**config.mk**
```make
export PLATFORM = asap7
export DESIGN_NAME = t5_fetch_flat
export DESIGN_NICKNAME = d
export VERILOG_FILES = /design/src/rtl/t5_pkg.sv /design/src/rtl/t5_fetch_if.sv /design/src/rtl/t5_fetch_rr.sv /design/src/rtl/t5_fetch.sv /design/src/flat_wrapper.sv
export SDC_FILE = /design/constraint.sdc
export NUM_CORES = 1
export LEC_CHECK = 0
export ABC_AREA = 1
export BUFFER_PORTS_ARGS = -buffer_cell BUFx2_ASAP7_75t_R
export CORE_MARGIN = 1
export CORE_UTILIZATION = 55
export CORNER = BC
export CTS_CLUSTER_DIAMETER = 40
export DETAILED_ROUTE_END_ITERATION = 8
export GPL_TIMING_DRIVEN = 0
export PLACE_DENSITY = 0.76
export SYNTH_ARGS = -nofsm -noshare
export SYNTH_HDL_FRONTEND = slang
export SYNTH_HIERARCHICAL = 1
export SYNTH_MINIMUM_KEEP_SIZE = 0
export SYNTH_SLANG_ARGS = --single-unit
```
**constraint.sdc**
```tcl
# times in ps, capacitances in fF
create_clock -name sclk -period 365 [get_ports sclk]
set_clock_uncertainty 5 [all_clocks]
set_input_delay 91.25 -clock sclk [delete_from_list [all_inputs] [get_ports sclk]]
set_output_delay 91.25 -clock sclk [all_outputs]
set_load 2 [all_outputs]
```
**src/rtl/t5_pkg.sv**
```systemverilog
// ---------------------------------------------------------------------------
// t5_pkg
// Shared types and constants for the T5 barrel-threaded core front end.
//   T5_NHART    : number of hardware threads (harts)
//   hart_t      : hart index
//   wadr_t      : 32-bit byte address with bits [1:0] dropped (word address)
//   T5_RSTV_DEF : default reset vector
//   fetch_st_e  : fetch FSM state encoding
//   t5_first_hart() : lowest enabled hart in a mask (0 for an empty mask)
// ---------------------------------------------------------------------------
package t5_pkg;

  localparam int T5_NHART = 4;

  typedef logic [1:0]  hart_t;
  typedef logic [29:0] wadr_t;

  localparam logic [31:0] T5_RSTV_DEF = 32'h0000_0000;

  typedef enum logic {
    ST_IDLE = 1'b0,
    ST_BUSY = 1'b1
  } fetch_st_e;

  // Scans from the top down so the lowest set bit is the last one written.
  function automatic hart_t t5_first_hart(input logic [T5_NHART-1:0] mask);
    hart_t r;
    r = '0;
    for (int i = T5_NHART - 1; i >= 0; i--) begin
      if (mask[i]) r = hart_t'(i);
    end
    return r;
  endfunction

endpackage

```
**src/rtl/t5_fetch_if.sv**
```systemverilog
// ---------------------------------------------------------------------------
// t5_fetch_if
// Wishbone classic read-only instruction bus.
//   iwb_adr : word address [31:2]
//   iwb_cyc : cycle
//   iwb_stb : strobe
//   iwb_we  : write enable (always 0 from the fetch unit)
//   iwb_sel : byte selects
//   iwb_ack : acknowledge from the memory side
// Modports: master (fetch unit), slave (memory).
// ---------------------------------------------------------------------------
interface t5_fetch_if;
  import t5_pkg::*;

  wadr_t       iwb_adr;
  logic        iwb_cyc;
  logic        iwb_stb;
  logic        iwb_we;
  logic [3:0]  iwb_sel;
  logic        iwb_ack;

  modport master (
    output iwb_adr,
    output iwb_cyc,
    output iwb_stb,
    output iwb_we,
    output iwb_sel,
    input  iwb_ack
  );

  modport slave (
    input  iwb_adr,
    input  iwb_cyc,
    input  iwb_stb,
    input  iwb_we,
    input  iwb_sel,
    output iwb_ack
  );

endinterface

```
**src/rtl/t5_fetch_rr.sv**
```systemverilog
// ---------------------------------------------------------------------------
// t5_fetch_rr
// Combinational round-robin picker: returns the next enabled hart strictly
// above the current one (cyclically). If no other hart is enabled the
// current hart is returned, which lets a single-hart mask fetch back to back.
//   cur   : hart currently owning the fetch
//   hmask : hart enable mask
//   nxt   : next hart to fetch
// ---------------------------------------------------------------------------
module t5_fetch_rr
  import t5_pkg::*;
(
  input  hart_t                cur,
  input  logic [T5_NHART-1:0]  hmask,
  output hart_t                nxt
);

  hart_t cand;

  // Walk offsets from farthest to nearest so the nearest enabled hart wins.
  always_comb begin
    nxt  = cur;
    cand = cur;
    for (int i = T5_NHART - 1; i >= 1; i--) begin
      cand = cur + hart_t'(i);
      if (hmask[cand]) nxt = cand;
    end
  end

endmodule

```
**src/rtl/t5_fetch.sv**
```systemverilog
// ---------------------------------------------------------------------------
// t5_fetch
// Instruction-fetch stage of the barrel-threaded core. Keeps one PC per hart,
// picks harts round-robin among those enabled in HMASK and issues Wishbone
// classic reads. When an instruction returns it presents fpc/fhart/fval and
// raises sena so the decode stage latches iwb_dat in the same cycle.
//
// Parameters
//   RSTV  : reset vector loaded into every hart PC (bits [1:0] ignored)
//   HMASK : hart enable mask (must be non-zero for fetching to start)
// Ports
//   sclk  : core clock
//   srst  : asynchronous active-low reset
//   iwb   : instruction bus, master side
//   fpc   : word address of the instruction on iwb_dat
//   fhart : hart owning the current fetch
//   fval  : returned instruction is valid (not killed by a redirect)
//   sena  : pipeline advance, iwb_cyc & iwb_ack
//   xred  : redirect request from execute
//   xhart : hart being redirected
//   xtgt  : redirect target word address
// ---------------------------------------------------------------------------
module t5_fetch
  import t5_pkg::*;
#(
  parameter logic [31:0]         RSTV  = T5_RSTV_DEF,
  parameter logic [T5_NHART-1:0] HMASK = 4'b0001
)
(
  input  logic          sclk,
  input  logic          srst,
  t5_fetch_if.master    iwb,
  output wadr_t         fpc,
  output hart_t         fhart,
  output logic          fval,
  output logic          sena,
  input  logic          xred,
  input  hart_t         xhart,
  input  wadr_t         xtgt
);

  localparam wadr_t RST_PC  = RSTV[31:2];
  localparam hart_t RST_PTR = t5_first_hart(HMASK);

  fetch_st_e state_q, state_d;
  hart_t     ptr_q,   ptr_d;
  hart_t     hart_q,  hart_d;
  wadr_t     adr_q,   adr_d;
  logic      kill_q,  kill_d;
  wadr_t     pc_q [T5_NHART];
  wadr_t     pc_d [T5_NHART];

  logic      busy;
  logic      ack_hit;
  logic      red_cur;
  logic      killed;
  hart_t     rr_nxt;

  t5_fetch_rr u_rr (
    .cur   (hart_q),
    .hmask (HMASK),
    .nxt   (rr_nxt)
  );

  assign busy    = (state_q == ST_BUSY);
  assign ack_hit = busy & iwb.iwb_ack;
  // A redirect aimed at the in-flight hart kills that fetch, including when
  // it lands on the very edge the ack arrives.
  assign red_cur = busy & xred & (xhart == hart_q);
  assign killed  = kill_q | red_cur;

  // PC file next state. The redirect is applied after the increment so it
  // wins whenever both target the same hart.
  always_comb begin
    for (int h = 0; h < T5_NHART; h++) begin
      pc_d[h] = pc_q[h];
    end
    if (ack_hit && !killed) begin
      pc_d[hart_q] = adr_q + wadr_t'(1);
    end
    if (xred) begin
      pc_d[xhart] = xtgt;
    end
  end

  // Fetch FSM. New requests read pc_d so a PC written on this edge (by an
  // increment or a redirect) is fetched immediately without a bubble.
  always_comb begin
    state_d = state_q;
    ptr_d   = ptr_q;
    hart_d  = hart_q;
    adr_d   = adr_q;
    kill_d  = kill_q;
    unique case (state_q)
      ST_IDLE: begin
        if (HMASK != '0) begin
          state_d = ST_BUSY;
          adr_d   = pc_d[ptr_q];
          hart_d  = ptr_q;
          kill_d  = 1'b0;
        end
      end
      ST_BUSY: begin
        if (iwb.iwb_ack) begin
          ptr_d  = rr_nxt;
          hart_d = rr_nxt;
          adr_d  = pc_d[rr_nxt];
          kill_d = 1'b0;
        end else if (red_cur) begin
          kill_d = 1'b1;
        end
      end
      default: begin
        state_d = ST_IDLE;
      end
    endcase
  end

  always_ff @(posedge sclk or negedge srst) begin
    if (!srst) begin
      state_q <= ST_IDLE;
      ptr_q   <= RST_PTR;
      hart_q  <= RST_PTR;
      adr_q   <= RST_PC;
      kill_q  <= 1'b0;
      for (int h = 0; h < T5_NHART; h++) begin
        pc_q[h] <= RST_PC;
      end
    end else begin
      state_q <= state_d;
      ptr_q   <= ptr_d;
      hart_q  <= hart_d;
      adr_q   <= adr_d;
      kill_q  <= kill_d;
      for (int h = 0; h < T5_NHART; h++) begin
        pc_q[h] <= pc_d[h];
      end
    end
  end

  assign iwb.iwb_adr = adr_q;
  assign iwb.iwb_cyc = busy;
  assign iwb.iwb_stb = busy;
  assign iwb.iwb_we  = 1'b0;
  assign iwb.iwb_sel = 4'hF;

  assign fpc   = adr_q;
  assign fhart = hart_q;
  assign sena  = ack_hit;
  assign fval  = ack_hit & ~killed;

endmodule
```
**src/flat_wrapper.sv**
```systemverilog
// flat-port wrapper written by rule: the top's interface ports become plain ports
module t5_fetch_flat import t5_pkg::*;
#(
  parameter logic [31:0]         RSTV  = T5_RSTV_DEF,
  parameter logic [T5_NHART-1:0] HMASK = 4'b0001
)
  (sclk, srst, fpc, fhart, fval, sena, xred, xhart, xtgt, iwb_iwb_adr, iwb_iwb_cyc, iwb_iwb_stb, iwb_iwb_we, iwb_iwb_sel, iwb_iwb_ack);
  t5_fetch_if iwb_i ();
  input  logic sclk;
  input  logic srst;
  output wadr_t fpc;
  output hart_t fhart;
  output logic fval;
  output logic sena;
  input  logic xred;
  input  hart_t xhart;
  input  wadr_t xtgt;
  output wire logic [$bits(iwb_i.iwb_adr)-1:0] iwb_iwb_adr;
  output wire logic [$bits(iwb_i.iwb_cyc)-1:0] iwb_iwb_cyc;
  output wire logic [$bits(iwb_i.iwb_stb)-1:0] iwb_iwb_stb;
  output wire logic [$bits(iwb_i.iwb_we)-1:0] iwb_iwb_we;
  output wire logic [$bits(iwb_i.iwb_sel)-1:0] iwb_iwb_sel;
  input wire logic [$bits(iwb_i.iwb_ack)-1:0] iwb_iwb_ack;
  assign iwb_iwb_adr = iwb_i.iwb_adr;
  assign iwb_iwb_cyc = iwb_i.iwb_cyc;
  assign iwb_iwb_stb = iwb_i.iwb_stb;
  assign iwb_iwb_we = iwb_i.iwb_we;
  assign iwb_iwb_sel = iwb_i.iwb_sel;
  assign iwb_i.iwb_ack = iwb_iwb_ack;
  t5_fetch #(.RSTV(RSTV), .HMASK(HMASK)) u_core (.sclk(sclk), .srst(srst), .iwb(iwb_i), .fpc(fpc), .fhart(fhart), .fval(fval), .sena(sena), .xred(xred), .xhart(xhart), .xtgt(xtgt));
endmodule
```
==> key figures, run 1 <==
Timing
  • Setup tns final: 0 ps
  • Unrepaired setup endpoints after global routing: no
  • Worst setup margin: 9.329 ps
  • Peak Freq: 2812 MHz
  • Period Utilization, post-route: 0.9744
  • Final hold vios: 0
  • Count of final setup violators: 0
  • Worst relative slew slack: 0.5406
  • Final Max Tran Viols: 0
  • Crit path time final: approximately 360 ps
  • Worst slew pin tran: ~150 ps

Critical path
  • Startpoint types: flip-flop
  • Req. time, crit path: 269 ps
  • Crit path capture type: output port
  • Arr. time, crit path: 259 ps
  • Crit Path Class: flip-flop to output port
  • Critical path peak fanout: 10

Route
  • M2 wire length: 1836 um
  • DRC: 0
  • Drt wl/cell: 3.159 um
  • Final ANT Viol Nets: 0
  • Vias: 16.24k
  • Max Used Layer: M7
  • DR iter-0 viols: 304
  • Detailed Route WL: 6197 um
  • M4 wire len: 1049 um
  • Drt first pass iters: 4
  • Routed vias/inst: 8.279
  • WL M3: slightly above 3000 um

Worst hold path
  • Hold WC Path Type: input pin to asynchronous set/reset pin

Placement
  • Port Buffer Count: between 100 and 150
  • Final Wtd Congestion: 0.6602
  • DP Area: 210.7 um^2
  • Dpl hpwl: 4398 um
  • Setup Slack @ Placement: 12.95 ps

Clock tree
  • Hold_buf cts: 0
  • Root buf cell: BUFx4
  • CTS sink count: 156
  • Clk buf depth: 2
  • Post-CTS Setup Inserts: 0
  • Clock latency on the worst-skew pair: 66 ps
  • H-tree Lvls: 4
  • CTS tree: done
  • TritonCTS Buffers: 17
  • Clock input transition at the sequential cells of the worst setup and hold paths: roughly 15 ps
  • Post-CTS sizing: 0

Job
  • Max Cap Violations: 0

Yosys
  • #FFs+latches synth: 156
  • Post-Syn Area: 191.3 um^2
  • Library cells used by synthesis: 33
  • Avg Inst Size Synth: 0.1257 um^2
  • FFs w/ async S/R, synth: 1.000
  • Main synth FF type: DFFASRHQNx1
  • Seq/Total Area, Yosys: 0.3092
  • YS warnings: 34
  • Mapped Cells: 1,522

Floorplanning
  • Initial Utilization: 0.5608
  • Row count: approximately 70
  • Core ar.: between 300 and 400 um^2
  • Die Y: roughly 21 um
  • Die W: 20.65 um
  • Ports: roughly 110
  • Die Footprint: between 400 and 500 um^2

Global route
  • First-pass GRT wire length: 8735 um
  • Global route total overflow: 0
  • Vias in the first global route: 14.01k
  • Global-route total usage across every layer: 0.1735
  • Largest net degree at the start of global routing: 63

Finish
  • Cell area after layout: 215.8 um^2
  • Inserted Diodes: 0
  • Nets@finish: 1,849
  • Area Growth Syn to Fin: 12.81%
  • Share of cells above drive strength 1: 0.2152
  • # fillers: 1,938

Pwr
  • Maximum vdd drop: 11.90 mV
  • PwrDens: 30,010 nW/um^2
  • Pleak: about 110 nW

Run status
  • Status: complete, no violations
[routing by layer]
| metal | GRT usage | vias up |
|---|---|---|
| M2 | 0.3800 | 8829 |
| M4 | 0.06018 | 216 |
| M6 | 0 | 2 |
| M7 | 0.001704 | - |
| M5 | 0.04020 | 12 |
| M3 | 0.3637 | 1782 |
| M1 | - | 5402 |
[cell usage in the layout (no fill, tap or decap), types with 56 or more instances in the layout]
cell / n
AO21x1: 108
NOR2x1: 247
TIEHIx1: 163
INVx1: 102
NAND2x1: 182
DFFASRHQNx1: 156
BUFx2: 218
AND2x2: 56
AOI21x1: 137
OAI21x1: 245
[critical path: stages (launching register included)]
cell	delay, ps
DFFASRHQNx1	56
XNOR2x2	35
INVx1	10
AOI21x1	13
BUFx3	25
BUFx2	29
BUFx2	22
[worst paths after layout]
check / startpoint / depth (start not counted) / endpoint / slack [ps]
setup / recovery: u_core/fhart[1]$_DFFE_PN0P_ / 6 / fval / 9
min in group sclk: xtgt[17] / 3 / u_core/pc_q[17]$_DFF_PN0_ / 39
hold reg to reg: u_core/pc_q[24]$_DFF_PN0_ / 2 / u_core/pc_q[24]$_DFF_PN0_ / 44
setup reg to reg: u_core/fhart[0]$_DFFE_PN0P_ / 16 / u_core/fpc[4]$_DFFE_PN0P_ / 30
hold / removal: srst / 1 / u_core/pc_q[29]$_DFF_PN0_ / 29
max in group asynchronous: srst / 2 / u_core/kill_q$_DFFE_PN0P_ / 229
[Yosys cell counts, types with 12 or more instances]
cell         count  share of area
AOI22x1         12         0.0091
NAND3x1         21          0.018
AO21x1         108          0.049
AND2x2          56          0.026
AOI21x1        137          0.084
OAI21x1        245           0.15
XOR2x2          16          0.013
DFFASRHQNx1    156           0.31
NAND2x1        182          0.083
INVx1          102          0.023
NOR2x1         247           0.11
OA21x2          31          0.017
BUFx3           13         0.0059
OAI22x1         34          0.026
BUFx2          118          0.045
[kinds of logic (layout without fill, tap and decap cells)]
logic type,after synthesis,in the layout,share of synthesized area
compound gates,572,572,0.3381
xor+xnor,21,21,0.01784
buf+inv,238,373,0.07798
flops,156,156,0.3092
other cells,2,171,0.0004574
simple gates,533,533,0.2564
[power by group]
| group | switching, W | leakage, nW | internal [W] |
|---|---|---|---|
| Clock | 0.000291 | 4.64 | 0.000334 |
| Sequential | 0.000190 | 18.3 | 0.00111 |
| Combinational | 0.00303 | 84.2 | 0.00152 |
| Total | 0.00351 | 107 | 0.00297 |
[sequential cells by signal, summed over array words and instances, names as in the netlist]
name                count
u_core/iwb.iwb_cyc      1
u_core/fhart            2
u_core/pc_q           120
u_core/kill_q           1
u_core/ptr_q            2
u_core/fpc             30
[cell type report]
cell class	count	area, um^2	share of cell area
plain buffers	135	10.35	0.04798
well taps	136	3.966	0.01838
repair buffers	103	8.034	0.03723
tie cells	171	7.480	0.03466
flip-flops and latches	156	59.14	0.2741
clock buffers	21	4.126	0.01912
inverters	103	4.564	0.02115
clock inverters	11	0.9914	0.004595
multi-input cells	1126	117.1	0.5428
[through the flow]
step                      std cells  total power (W)  utilization  hold WS (ps)
after floorplan                1691         0.004931            -         41.59
after global placement         1928         0.005720       0.6157         43.14
after detailed placement       1930         0.005767       0.6176         43.65
after CTS                      1962         0.006379       0.6327         31.08
after global routing           1962         0.006597       0.6327         26.81
final                          1962         0.006475       0.6327         28.57
Power figures use the tool's default switching activity.
==> run 2: changes to the inputs <==
CORE_ASPECT_RATIO = 0.75   (was not set)
==> run 2 against run 1 <==
Compared with the run above:
- sequential cell count stayed put
- utilization grew 0.10 points
- setup slack gained 2.3 ps
- non-clock buffer count is the same
- critical path depth did not move
- hold slack better by 7.2 ps
==> key figures, run 2 (same netlist as run 1, synthesis figures left out) <==
Route
  • DR iter-0 viols: 361 (+19%)
  • Drt wl/cell: 3.276 um (+3.7%)
  • DRC: 0 (unchanged)
  • M2 wire length: 1942 um (+5.8%)
  • WL M3: 2868 um (-7.1%)
  • Detailed Route WL: 6366 um (+2.7%)
  • Vias: 16.31k (+0.43%)
  • Drt first pass iters: 4 (unchanged)
  • Final ANT Viol Nets: 0 (unchanged)
  • M4 wire len: 1392 um (+33%)
  • Routed vias/inst: 8.396 (+1.4%)

Floorplanning
  • Die W: 23.53 um (+14%)
  • Initial Utilization: 0.5586 (-0.002151)
  • Core ar.: 342.4 um^2 (+0.38%)
  • Row count: 59 (-13%)
  • Die Footprint: 427.1 um^2 (+0.18%)
  • Die Y: 18.15 um (-12%)
  • Ports: 107 (unchanged)

Critical path
  • Req. time, crit path: 269 ps (about the same)
  • Critical path peak fanout: 10 (unchanged)
  • Startpoint types: flip-flop
  • Crit Path Class: flip-flop to output port
  • R2R setup slack: 21 ps (-8 ps)
  • Crit path capture type: output port
  • Arr. time, crit path: 257 ps (-2 ps)

Pwr
  • Maximum vdd drop: 15.04 mV (+26%)
  • Pleak: 109.1 nW (+1.8%)
  • PwrDens: 30,910 nW/um^2 (+3.0%)

Finish
  • Inserted Diodes: 0 (unchanged)
  • Nets@finish: 1,849 (unchanged)
  • Most frequent cells in the layout: NOR2x1 (247), OAI21x1 (245), BUFx2 (220), NAND2x1 (182), TIEHIx1 (163)
  • Finished Layout Cells: 1,943 (-0.97%)
  • Top reg by flops: u_core/pc_q
  • # fillers: 1,941 (+0.15%)
  • Most common cell after layout, fill and taps aside: NOR2x1
  • Area Growth Syn to Fin: 13.43%
  • Cell area after layout: 217.0 um^2 (+0.55%)
  • Share of cells above drive strength 1: 0.2148 (-0.0004300)
  • Max reg flops: 120 (unchanged)

Placement
  • Port Buffer Count: 101 (unchanged)
  • Dpl hpwl: 4521 um (+2.8%)
  • Cells after DPL: 1,912 (-0.93%)
  • Final Wtd Congestion: 0.6596 (about the same)
  • DP Area: 210.1 um^2 (-0.25%)

Global route
  • Largest net degree at the start of global routing: 74 (+17%)
  • Vias in the first global route: 14.05k (+0.29%)
  • Global-route total usage across every layer: 0.1785 (+0.005010)
  • First-pass GRT wire length: 8889 um (+1.8%)
  • Global route total overflow: 0 (unchanged)

Clock tree
  • CTS tree: done
  • H-tree Lvls: 4 (unchanged)
  • Post-CTS sizing: 0 (unchanged)
  • Clk buf depth: 2 (unchanged)
  • Root buf cell: BUFx8
  • CTS sink count: 156 (unchanged)
  • Clock input transition at the sequential cells of the worst setup and hold paths: 10 ps (-5 ps)
  • Hold_buf cts: 0 (unchanged)
  • Clock latency on the worst-skew pair: 61 ps (-5 ps)
  • TritonCTS Buffers: 17 (unchanged)
  • Post-CTS Setup Inserts: 0 (unchanged)

Timing
  • Final hold vios: 0 (unchanged)
  • Period Utilization, post-route: 0.9682 (-0.006260)
  • Peak Freq: 2830 MHz (+0.65%)
  • Hold_ws: 35.72 ps (+7.153 ps)
  • Worst relative slew slack: 0.4910 (-0.04959)
  • Final Max Tran Viols: 0 (unchanged)
  • Count of final setup violators: 0 (unchanged)
  • Worst slew pin tran: 162.9 ps (+15.87 ps)
  • Setup tns final: 0 ps (unchanged)
  • Crit path time final: 353.4 ps (-2.285 ps)
  • Unrepaired setup endpoints after global routing: no

Worst hold path
  • Hold WC Path Type: input pin to asynchronous set/reset pin

Job
  • Max Cap Violations: 0 (unchanged)

Run status
  • Status: complete, no violations
-- run 2: worst paths after layout --
kind                                              from                          to  cells after the start
max                        u_core/fhart[1]$_DFFE_PN0P_                        fval                      6
min                                               srst   u_core/fpc[4]$_DFFE_PN0P_                      1
max reg2reg                u_core/fhart[0]$_DFFE_PN0P_   u_core/fpc[4]$_DFFE_PN0P_                     16
min reg2reg                  u_core/pc_q[24]$_DFF_PN0_   u_core/pc_q[24]$_DFF_PN0_                      2
min in group sclk            u_core/pc_q[24]$_DFF_PN0_   u_core/pc_q[24]$_DFF_PN0_                      2
max in group asynchronous                         srst  u_core/fpc[25]$_DFFE_PN0P_                      3
-- run 2: worst max-delay path, cell delays in order (launching register included) --
cell,delay [ps]
DFFASRHQNx1,56
XNOR2x2,35
INVx1,9
AOI21x1,14
BUFx3,27
BUFx2,29
BUFx2,21
-- run 2: metal layers --
layer / global-route usage / up-vias / share of wire
M2: 0.3973 / 8761 / 0.31
M1: - / 5401 / -
M4: 0.1108 / 194 / 0.22
M3: 0.3391 / 1949 / 0.45
M6: 0.001286 / 0 / 0.0013
M5: 0.03151 / 8 / 0.024
M7: 0 / - / 0
-- run 2: per-stage QoR --
stage,util,setup slack [ps],power [W]
6_report,0.6337,11.61,0.006706
4_1_cts,0.6337,12.61,0.006586
3_3_place_gp,0.6118,11.79,0.005751
5_1_grt,0.6337,6.897,0.006813
2_1_floorplan,-,60.57,0.004931
3_5_place_dp,0.6137,9.720,0.005791
-- run 2: where the power goes --
group | internal [W] | leakage (nW) | switching, W
sequential | 0.00111 | 18.3 | 0.000196
clock | 0.000487 | 6.59 | 0.000312
combinational | 0.00153 | 84.2 | 0.00307
-- run 2: cell type report --
class / count / area [um^2] / share of cell area
Multi-Input combinational cell: 1126 / 117.1 / 0.5399
Sequential cell: 156 / 59.14 / 0.2726
Buffer: 135 / 10.35 / 0.04772
Timing Repair Buffer: 103 / 8.034 / 0.03703
Tie cell: 171 / 7.480 / 0.03448
Clock buffer: 22 / 6.094 / 0.02809
Inverter: 103 / 4.564 / 0.02103
Tap cell: 118 / 3.441 / 0.01586
Clock inverter: 9 / 0.7290 / 0.003360
